### config.mk
export PLATFORM = asap7
export DESIGN_NAME = seq_det_ctrl_flat
export DESIGN_NICKNAME = d
export VERILOG_FILES = /design/src/rtl/seq_det_ctrl_if.sv /design/src/rtl/seq_det_ctrl.sv /design/src/flat_wrapper.sv
export SDC_FILE = /design/constraint.sdc
export NUM_CORES = 1
export LEC_CHECK = 0
export BUFFER_PORTS_ARGS = -buffer_cell BUFx2_ASAP7_75t_R
export CORE_ASPECT_RATIO = 1.25
export CORE_MARGIN = 1
export CORE_UTILIZATION = 44
export CORNER = BC
export CTS_CLUSTER_DIAMETER = 30
export DETAILED_ROUTE_END_ITERATION = 10
export GPL_TIMING_DRIVEN = 0
export HOLD_SLACK_MARGIN = 8.0
export PLACE_DENSITY = 0.65
export SKIP_LAST_GASP = 1
export SYNTH_ARGS = -nofsm -noshare
export SYNTH_HDL_FRONTEND = slang
export SYNTH_SLANG_ARGS = --single-unit
### constraint.sdc
# times in ps, capacitances in fF
create_clock -name clk -period 610 [get_ports clk]
set_input_delay 30.5 -clock clk [delete_from_list [all_inputs] [get_ports clk]]
set_output_delay 30.5 -clock clk [all_outputs]
set_load 10 [all_outputs]
### src/rtl/seq_det_ctrl_if.sv
// Configuration channel for seq_det_ctrl: pattern, length, overlap mode and target.
// Latency: none, wires only.
// Backpressure: cfg_ready is driven by the controller; a transfer happens when cfg_valid && cfg_ready.
interface seq_det_ctrl_if #(
  parameter int PAT_W = 8,
  parameter int CNT_W = 8
);
  localparam int LEN_W = $clog2(PAT_W + 1);

  logic             cfg_valid;
  logic             cfg_ready;
  logic [PAT_W-1:0] cfg_pattern;
  logic [LEN_W-1:0] cfg_len;
  logic             cfg_overlap;
  logic [CNT_W-1:0] cfg_target;

  // Software/sequencer side offers the configuration.
  modport master (
    output cfg_valid,
    output cfg_pattern,
    output cfg_len,
    output cfg_overlap,
    output cfg_target,
    input  cfg_ready
  );

  // Controller side accepts it.
  modport slave (
    input  cfg_valid,
    input  cfg_pattern,
    input  cfg_len,
    input  cfg_overlap,
    input  cfg_target,
    output cfg_ready
  );
endinterface

### src/rtl/seq_det_ctrl.sv
// Programmable serial pattern detector with match counter and target stop.
// Latency: sample taken at edge N gives match (and done, if the target is hit) in cycle N+1.
// Backpressure: cfg_ready only in IDLE; serial input has no backpressure, x_valid qualifies each bit.
module seq_det_ctrl #(
  parameter int PAT_W = 8,
  parameter int CNT_W = 8
) (
  input  logic             clk,
  input  logic             rst,
  seq_det_ctrl_if.slave    cfg,
  input  logic             start,
  input  logic             stop,
  input  logic             x,
  input  logic             x_valid,
  output logic             match,
  output logic [CNT_W-1:0] match_count,
  output logic             busy,
  output logic             done
);

  localparam int LEN_W = $clog2(PAT_W + 1);

  typedef enum logic [1:0] {
    IDLE  = 2'd0,
    ARMED = 2'd1,
    RUN   = 2'd2,
    DONE  = 2'd3
  } state_t;

  state_t           state;

  // Latched configuration.
  logic [PAT_W-1:0] pat_q;
  logic [LEN_W-1:0] len_q;
  logic             ovl_q;
  logic [CNT_W-1:0] tgt_q;

  // Serial history, newest bit in [0], and how many of its bits are usable.
  logic [PAT_W-1:0] history;
  logic [LEN_W-1:0] bits_seen;

  // Combinational helpers.
  logic [LEN_W-1:0] len_clamped;
  logic [PAT_W-1:0] new_hist;
  logic [PAT_W-1:0] len_mask;
  logic [LEN_W-1:0] bits_next;
  logic [LEN_W:0]   seen_plus;
  logic [CNT_W-1:0] count_inc;
  logic             hit;
  logic             tgt_reached;

  // Configuration is only accepted in IDLE.
  assign cfg.cfg_ready = (state == IDLE);

  // Length 0 or beyond the pattern register means "use the full width".
  always_comb begin
    len_clamped = cfg.cfg_len;
    if (cfg.cfg_len == '0 || cfg.cfg_len > LEN_W'(PAT_W)) begin
      len_clamped = LEN_W'(PAT_W);
    end
  end

  // Hit detection on the history as it will look after shifting in x.
  always_comb begin
    new_hist = {history[PAT_W-2:0], x};
    for (int i = 0; i < PAT_W; i++) begin
      len_mask[i] = (LEN_W'(i) < len_q);
    end
    // One extra bit so bits_seen+1 cannot wrap when PAT_W+1 is a power of two.
    seen_plus   = {1'b0, bits_seen} + (LEN_W+1)'(1);
    bits_next   = (bits_seen == LEN_W'(PAT_W)) ? bits_seen : bits_seen + LEN_W'(1);
    hit         = (seen_plus >= {1'b0, len_q}) &&
                  (((new_hist ^ pat_q) & len_mask) == '0);
    count_inc   = (match_count == '1) ? match_count : match_count + CNT_W'(1);
    tgt_reached = (tgt_q != '0) && (count_inc == tgt_q);
  end

  // Controller FSM with all outputs registered; stop beats start beats cfg beats data.
  always_ff @(posedge clk or negedge rst) begin
    if (!rst) begin
      state       <= IDLE;
      pat_q       <= '0;
      len_q       <= '0;
      ovl_q       <= 1'b0;
      tgt_q       <= '0;
      history     <= '0;
      bits_seen   <= '0;
      match       <= 1'b0;
      match_count <= '0;
      busy        <= 1'b0;
      done        <= 1'b0;
    end else begin
      match <= 1'b0;
      case (state)
        IDLE: begin
          if (!stop && cfg.cfg_valid) begin
            pat_q <= cfg.cfg_pattern;
            len_q <= len_clamped;
            ovl_q <= cfg.cfg_overlap;
            tgt_q <= cfg.cfg_target;
            state <= ARMED;
          end
        end

        ARMED: begin
          if (stop) begin
            state <= IDLE;
          end else if (start) begin
            history     <= '0;
            bits_seen   <= '0;
            match_count <= '0;
            busy        <= 1'b1;
            state       <= RUN;
          end
        end

        RUN: begin
          if (stop) begin
            // Any sample in this cycle is dropped.
            busy  <= 1'b0;
            state <= IDLE;
          end else if (start) begin
            // Restart; the sample in this cycle is dropped.
            history     <= '0;
            bits_seen   <= '0;
            match_count <= '0;
          end else if (x_valid) begin
            history <= new_hist;
            if (hit) begin
              match       <= 1'b1;
              match_count <= count_inc;
              // Without overlap, bits already consumed by this match are retired.
              bits_seen   <= ovl_q ? bits_next : '0;
              if (tgt_reached) begin
                busy  <= 1'b0;
                done  <= 1'b1;
                state <= DONE;
              end
            end else begin
              bits_seen <= bits_next;
            end
          end
        end

        DONE: begin
          if (stop) begin
            done  <= 1'b0;
            state <= IDLE;
          end else if (start) begin
            history     <= '0;
            bits_seen   <= '0;
            match_count <= '0;
            done        <= 1'b0;
            busy        <= 1'b1;
            state       <= RUN;
          end
        end

        default: begin
          busy  <= 1'b0;
          done  <= 1'b0;
          state <= IDLE;
        end
      endcase
    end
  end

  // busy and done describe different states and never overlap.
  a_busy_done_excl: assert property (@(posedge clk) disable iff (!rst) !(busy && done));

  // A match pulse always leaves a nonzero count behind it.
  a_match_count: assert property (@(posedge clk) disable iff (!rst) match |-> (match_count != '0));

endmodule

### src/flat_wrapper.sv
// flat-port wrapper written by rule: the top's interface ports become plain ports
module seq_det_ctrl_flat 
#(
  parameter int PAT_W = 8,
  parameter int CNT_W = 8
)
  (clk, rst, start, stop, x, x_valid, match, match_count, busy, done, cfg_cfg_valid, cfg_cfg_pattern, cfg_cfg_len, cfg_cfg_overlap, cfg_cfg_target, cfg_cfg_ready);
  seq_det_ctrl_if #(.PAT_W(PAT_W), .CNT_W(CNT_W)) cfg_i ();
  input  logic clk;
  input  logic rst;
  input  logic start;
  input  logic stop;
  input  logic x;
  input  logic x_valid;
  output logic match;
  output logic [CNT_W-1:0] match_count;
  output logic busy;
  output logic done;
  input wire logic [$bits(cfg_i.cfg_valid)-1:0] cfg_cfg_valid;
  input wire logic [$bits(cfg_i.cfg_pattern)-1:0] cfg_cfg_pattern;
  input wire logic [$bits(cfg_i.cfg_len)-1:0] cfg_cfg_len;
  input wire logic [$bits(cfg_i.cfg_overlap)-1:0] cfg_cfg_overlap;
  input wire logic [$bits(cfg_i.cfg_target)-1:0] cfg_cfg_target;
  output wire logic [$bits(cfg_i.cfg_ready)-1:0] cfg_cfg_ready;
  assign cfg_i.cfg_valid = cfg_cfg_valid;
  assign cfg_i.cfg_pattern = cfg_cfg_pattern;
  assign cfg_i.cfg_len = cfg_cfg_len;
  assign cfg_i.cfg_overlap = cfg_cfg_overlap;
  assign cfg_i.cfg_target = cfg_cfg_target;
  assign cfg_cfg_ready = cfg_i.cfg_ready;
  seq_det_ctrl #(.PAT_W(PAT_W), .CNT_W(CNT_W)) u_core (.clk(clk), .rst(rst), .cfg(cfg_i), .start(start), .stop(stop), .x(x), .x_valid(x_valid), .match(match), .match_count(match_count), .busy(busy), .done(done));
endmodule
==> flow_summary.json, run 1 <==
{
  "outcome": "finished, final reports clean",
  "rr_worst_depth": 7,
  "synth.top_cell.area_share_pct": 42.7,
  "criticalPathCategory": "reg2reg",
  "drive_above_1_share_pct": 32.9,
  "numCtsBuffers": 5,
  "dp_cells": 445,
  "area_growth_pct": 22.8,
  "clkTransAtPathRegs_ps": 29,
  "grt_pass1_vias": 2741,
  "wl_m3_um": 381,
  "boundaryPins": 40,
  "hpwl_um": 579,
  "port_buffers": 38,
  "synth.largest_area_cell": "DFFASRHQNx1",
  "core_area_sq_um": 89.3,
  "p_total_w": 0.000283,
  "ctsResizeCount": 0,
  "slew_headroom_pct": 50.8,
  "setup_viol": 0,
  "fin_cells": 473,
  "critPathLaunchType": "flip-flop",
  "worstMarginPinSlew_ps": 157,
  "timing.fmax_mhz": 3780,
  "crit_start": "u_core.match_count[1]",
  "routed_wl_um": 763,
  "synth.avg_cell_area_sq_um": 0.140,
  "max-cap-violations": 0,
  "regArea_sq_um": 17.1,
  "setup_ws_ps": 346,
  "seq_area_frac_synth_pct": 42.7,
  "rsz0062_at_grt": "false",
  "post-place-ws_ps": 351,
  "endpoint_kind": "flip-flop",
  "postSynthRegisterBits": 45,
  "slew_violations": 0,
  "dr.pass1.iters": 4,
  "h-tree-depth": 2,
  "r2r_start": "u_core.match_count[1]",
  "crit_path_max_fanout": 8,
  "timing.final.crit_share_pct": 43.4,
  "holdWs_ps": 7.36,
  "die_h_um": 12.6,
  "r2r_end": "u_core.done",
  "gr-usage-all-layers_pct": 7.28,
  "vias": 2922,
  "grt_max_degree": 46,
  "cts_tree": "built",
  "drt_iter0_markers": 51,
  "max_stage_delay_ps": 62,
  "crit_arrival_ps": 292,
  "cellPowerDensity_nw_per_um2": 5770,
  "grt_pass1_wl_um": 1260,
  "n_antenna_cell": 0,
  "cts_root_buf": "BUFx2",
  "netlist_area_sq_um": 39.9,
  "die_area_sq_um": 133,
  "ys.warnings.count": 1,
  "path_cells": "OR4x2 -> OR3x1 -> AO21x1 -> XOR2x2 -> OR3x1 -> OR5x1 -> NAND2x1",
  "nets": 423,
  "synth_cells": 285,
  "yosys-top-cells-area": "DFFASRHQNx1 43%, AO21x1 8.1%, NOR2x1 5.5%",
  "setup_tns_ps": 0,
  "num_rows": 39,
  "wl_m2_um": 301,
  "async_flop_share_pct": 100,
  "min_path_type": "in2async",
  "grt-ovfl-total": 0,
  "reg2reg_setup_slack_ps": 346,
  "ys.flop_type": "DFFASRHQNx1",
  "multiInputGateArea_sq_um": 20.2,
  "fill_cells": 503,
  "routed-wl-m4_um": 52,
  "fin_crit_ps": 264,
  "drt-vias-per-instance": 6.18,
  "clock_skew_ps": 3.76,
  "clock_latency_ps": 40,
  "ys_top_cells_by_count": "45 x DFFASRHQNx1, 37 x AO21x1, 30 x INVx1",
  "cp-endpoint": "u_core.done",
  "required_ps": 638,
  "ir_drop_mv": 1.50,
  "critPathSlowestCell": "DFFASRHQNx1",
  "place.gp.congestion": 0.537,
  "crit_path_frequent_cell": "OR3x1",
  "p_leak_nw": 24.5,
  "ys_types": 36,
  "die_w_um": 10.5,
  "drtAntennaViolNets": 0,
  "clockBufferDepth": 2,
  "clock-sinks": 45,
  "yosysMostFrequentCell": "DFFASRHQNx1",
  "wl_per_cell_um": 1.61,
  "start_util_pct": 44.7,
  "report.final.hold_viol_count": 0,
  "post-route-drc-count": 0
}
-- state kept, by name, indices dropped and copies added (netlist names) --
name,cells
u_core.bits_seen,4
u_core.busy,1
u_core.done,1
u_core.history,7
u_core.len_q,4
u_core.match,1
u_core.match_count,8
u_core.ovl_q,1
u_core.pat_q,8
u_core.state,2
u_core.tgt_q,8
-- worst max-delay path, delay by kind of cell (launching register included) --
kind / cells / cell delay, ps
simple gates: 5 / 146
flops: 1 / 62
xor+xnor: 1 / 21
compound gates: 1 / 20
-- power by group --
part / switching (W) / internal, W / total, W
combinational: 0.0000540 / 0.0000565 / 0.000111
clock: 0.0000341 / 0.0000206 / 0.0000547
sequential: 0.0000170 / 0.000101 / 0.000118
total: 0.000105 / 0.000178 / 0.000283
-- layer usage --
layer  track usage [%]  share of wire, %  vias to the layer above
M1                   -                 -                     1152
M5                2.79               3.5                        0
M3                14.6                50                      125
M2                16.1                39                     1621
M7                   0                 0                        -
M6                   0                 0                        0
M4                2.16               6.8                       24
-- layout by cell type (no fill, tap or decap), drive strengths merged, types with 2 or more instances in the layout --
cell type	netlist	final
OA21	10	10
DFFASRHQN	45	45
OA211	6	6
NAND2	13	13
AND2	4	4
OA22	4	4
TIEHI	1	45
XOR2	5	5
BUF	16	82
OAI21	14	14
OR2	5	5
AND3	12	12
OR5	2	2
INV	30	30
AO221	2	2
AOI21	3	3
AO21	37	37
OR4	6	6
XNOR2	11	11
NOR2	25	25
AND4	4	4
OR3	19	19
AO32	3	3
-- per-stage QoR --
step           instance area (sq um)  util [%]
3_5_place_dp                    46.9      52.5
4_1_cts                         48.8      54.7
5_1_grt                         49.0      54.9
2_1_floorplan                   41.8         -
6_report                        49.0      54.9
3_3_place_gp                    46.9      52.5
-- cell type report --
cell class	count	share of cell area, %
plain buffers	16	2.71
flip-flops and latches	45	34.8
multi-input cells	193	41.2
tie cells	45	4.01
clock buffers	7	1.25
inverters	30	2.68
well taps	78	4.64
repair buffers	59	8.77
-- kinds of logic after synthesis --
family / Yosys count / synth area share [%]
AND/OR/NAND/NOR: 92 / 21.0
AO/OA/AOI/OAI: 84 / 22.7
buffers and inverters: 46 / 6.61
flip-flops: 45 / 42.7
XOR/XNOR: 16 / 6.46
adder cells (fa/ha/maj): 1 / 0.329
other: 1 / 0.110
-- worst min-delay path by stage --
stage                  startpoint  slack [ps]                   to
2_1_floorplan                 rst          14  u_core.bits_seen[0]
3_3_place_gp    u_core.history[6]          39    u_core.history[6]
3_5_place_dp    u_core.history[6]          40    u_core.history[6]
4_1_cts            cfg_cfg_len[1]           9      u_core.len_q[1]
5_1_grt        cfg_cfg_pattern[2]           8      u_core.pat_q[2]
6_report                      rst           7  u_core.bits_seen[1]
-- repair_timing --
action                                 CTS  global route
setup buffers                            0             0
endpoints found under the hold margin   18             3
hold buffers                            18             3
(Power assumes the default switching activity.)
==> run 2: changes to the inputs <==
Clock period 610 ps to 270 ps, I/O delays scaled along.
==> run 2 against run 1 <==
Flip-flop and latch count unchanged. Combinational power grew to 2.6 times the previous value. Setup slack got worse by 340 ps. Worst hold slack got worse by 1.4 ps. Power is 140% higher. Sequential power grew 130%. Non-clock buffer count increased by 53. First-iteration DRC count grew 55%. Die area stayed put. Register-to-register slack worse by 340 ps. Global-route usage grew 0.56 points. Highest routed layer unchanged.
==> flow_summary.json, run 2 (synthesized netlist as in run 1, its figures left out) <==
{
  "outcome": "finished, final reports clean",
  "port_buffers": 38,
  "routed-wl-m4_um": 54,
  "clock-sinks": 45,
  "required_ps": 299,
  "core_area_sq_um": 89.3,
  "setup_tns_ps": 0,
  "boundaryPins": 40,
  "timing.fmax_mhz": 3790,
  "wl_m3_um": 424,
  "drt-vias-per-instance": 6.05,
  "p_switching_w": 0.000247,
  "setup_ws_ps": 6.16,
  "nets": 476,
  "die_w_um": 10.5,
  "layout_common_cells": "129 x BUFx2, 45 x DFFASRHQNx1, 45 x TIEHIx1, 37 x AO21x1, 30 x INVx1",
  "p_clk_share_pct": 18.4,
  "die_h_um": 12.6,
  "cts_tree": "built",
  "numCtsBuffers": 5,
  "wl_per_cell_um": 1.56,
  "max-cap-violations": 0,
  "min_path_type": "in2async",
  "switching_share_pct": 36.7,
  "grt_max_degree": 46,
  "rr_worst_depth": 7,
  "critPathLaunchType": "flip-flop",
  "vias": 3184,
  "grt_pass1_vias": 3031,
  "intPower_w": 0.000427,
  "gr-usage-all-layers_pct": 7.84,
  "grt-ovfl-total": 0,
  "cellPowerDensity_nw_per_um2": 12700,
  "crit_path_max_fanout": 8,
  "n_antenna_cell": 0,
  "setup_viol": 0,
  "cts_root_buf": "BUFx2",
  "ir_drop_mv": 3.70,
  "crit_arrival_ps": 293,
  "ctsResizeCount": 0,
  "wl_m2_um": 309,
  "fin_crit_ps": 264,
  "timing.final.crit_share_pct": 97.7,
  "slew_violations": 0,
  "post-place-ws_ps": 11.1,
  "final_common_cell": "BUFx2",
  "drt_iter0_markers": 79,
  "routed_wl_um": 818,
  "drtAntennaViolNets": 0,
  "post-route-drc-count": 0,
  "drive_above_1_share_pct": 40.8,
  "p_leak_nw": 27.1,
  "die_area_sq_um": 133,
  "criticalPathCategory": "reg2reg",
  "seq_power_share_pct": 39.4,
  "num_rows": 39,
  "slew_headroom_pct": 52.1,
  "clkTransAtPathRegs_ps": 29,
  "clock_latency_ps": 41,
  "rsz0062_at_grt": "false",
  "area_growth_pct": 32.6,
  "top_regs": "u_core.match_count x8, u_core.pat_q x8, u_core.tgt_q x8",
  "post-route-util_pct": 59.3,
  "grt_pass1_wl_um": 1360,
  "dr.pass1.iters": 4,
  "place.gp.congestion": 0.537,
  "clock_skew_ps": 4.26,
  "report.final.hold_viol_count": 0,
  "hpwl_um": 579,
  "worstMarginPinSlew_ps": 153,
  "start_util_pct": 44.7,
  "power_frac_comb_pct": 42.2,
  "endpoint_kind": "flip-flop",
  "h-tree-depth": 2,
  "clockBufferDepth": 2
}
[run 2: changes by cell type in the layout (fill, tap and decap cells not counted)]
cell	before	now
BUFx2	78	129
BUFx3	1	3
[run 2: final timing paths]
| path | startpoint | to | slack, ps |
|---|---|---|---|
| worst max register to register | u_core.len_q[2] | u_core.match_count[3] | 6 |
| worst min-delay path | rst | u_core.bits_seen[1] | 6 |
| worst min register to register | u_core.history[6] | u_core.history[6] | 41 |
| worst max-delay path | u_core.len_q[2] | u_core.match_count[3] | 6 |
| min in group clk | start | u_core.busy | 12 |
| max in group asynchronous | rst | u_core.tgt_q[3] | 227 |
[run 2: what timing repair did]
item | CTS | global route
setup endpoints to repair | 0 | 1
hold buffers | 72 | 0
setup buffers | 0 | 2
endpoints found under the hold margin | 70 | 0
[run 2: power by group through the flow]
stage | Clock (W) | Sequential [W] | Combinational [W]
floorplan | 0 | 0.000266 | 0.000208
global placement | 0 | 0.000272 | 0.000242
detailed placement | 0 | 0.000272 | 0.000243
CTS | 0.000127 | 0.000266 | 0.000283
global route | 0.000132 | 0.000269 | 0.000297
finish | 0.000124 | 0.000266 | 0.000285
[run 2: layout make-up]
type / count / area (sq um)
Multi-Input combinational cell: 193 / 20.2
Timing Repair Buffer: 112 / 8.19
Clock buffer: 7 / 0.612
Tie cell: 45 / 1.97
Fill cell: 497 / 36.3
Sequential cell: 45 / 17.1
Inverter: 30 / 1.31
Buffer: 16 / 1.33
Tap cell: 78 / 2.27
[run 2: through the flow]
stage	hold slack, ps	instances	total power (W)	cell area (sq um)
after CTS	10.5	524	0.000676	52.8
after global routing	9.69	526	0.000697	52.9
after detailed placement	28.4	445	0.000515	46.9
final	6.00	526	0.000675	52.9
after global placement	28.2	445	0.000514	46.9
after floorplan	-3.40	329	0.000474	41.8
[run 2: metal layers]
metal / up-vias / part of all wire (%) / global-route usage [%]
M6: 0 / 0 / 0
M7: - / 0 / 0
M5: 0 / 3.7 / 2.88
M2: 1761 / 38 / 16.8
M4: 24 / 6.6 / 2.07
M1: 1258 / - / -
M3: 141 / 52 / 16.5
[run 2: critical path: stages, from the launching register on]
cell and delay [ps]:
DFFASRHQNx1 63, OA211x2 37, OA22x2 17, OA211x2 27, AND4x1 21, AO21x1 32, NAND2x1 29, OA22x2 24
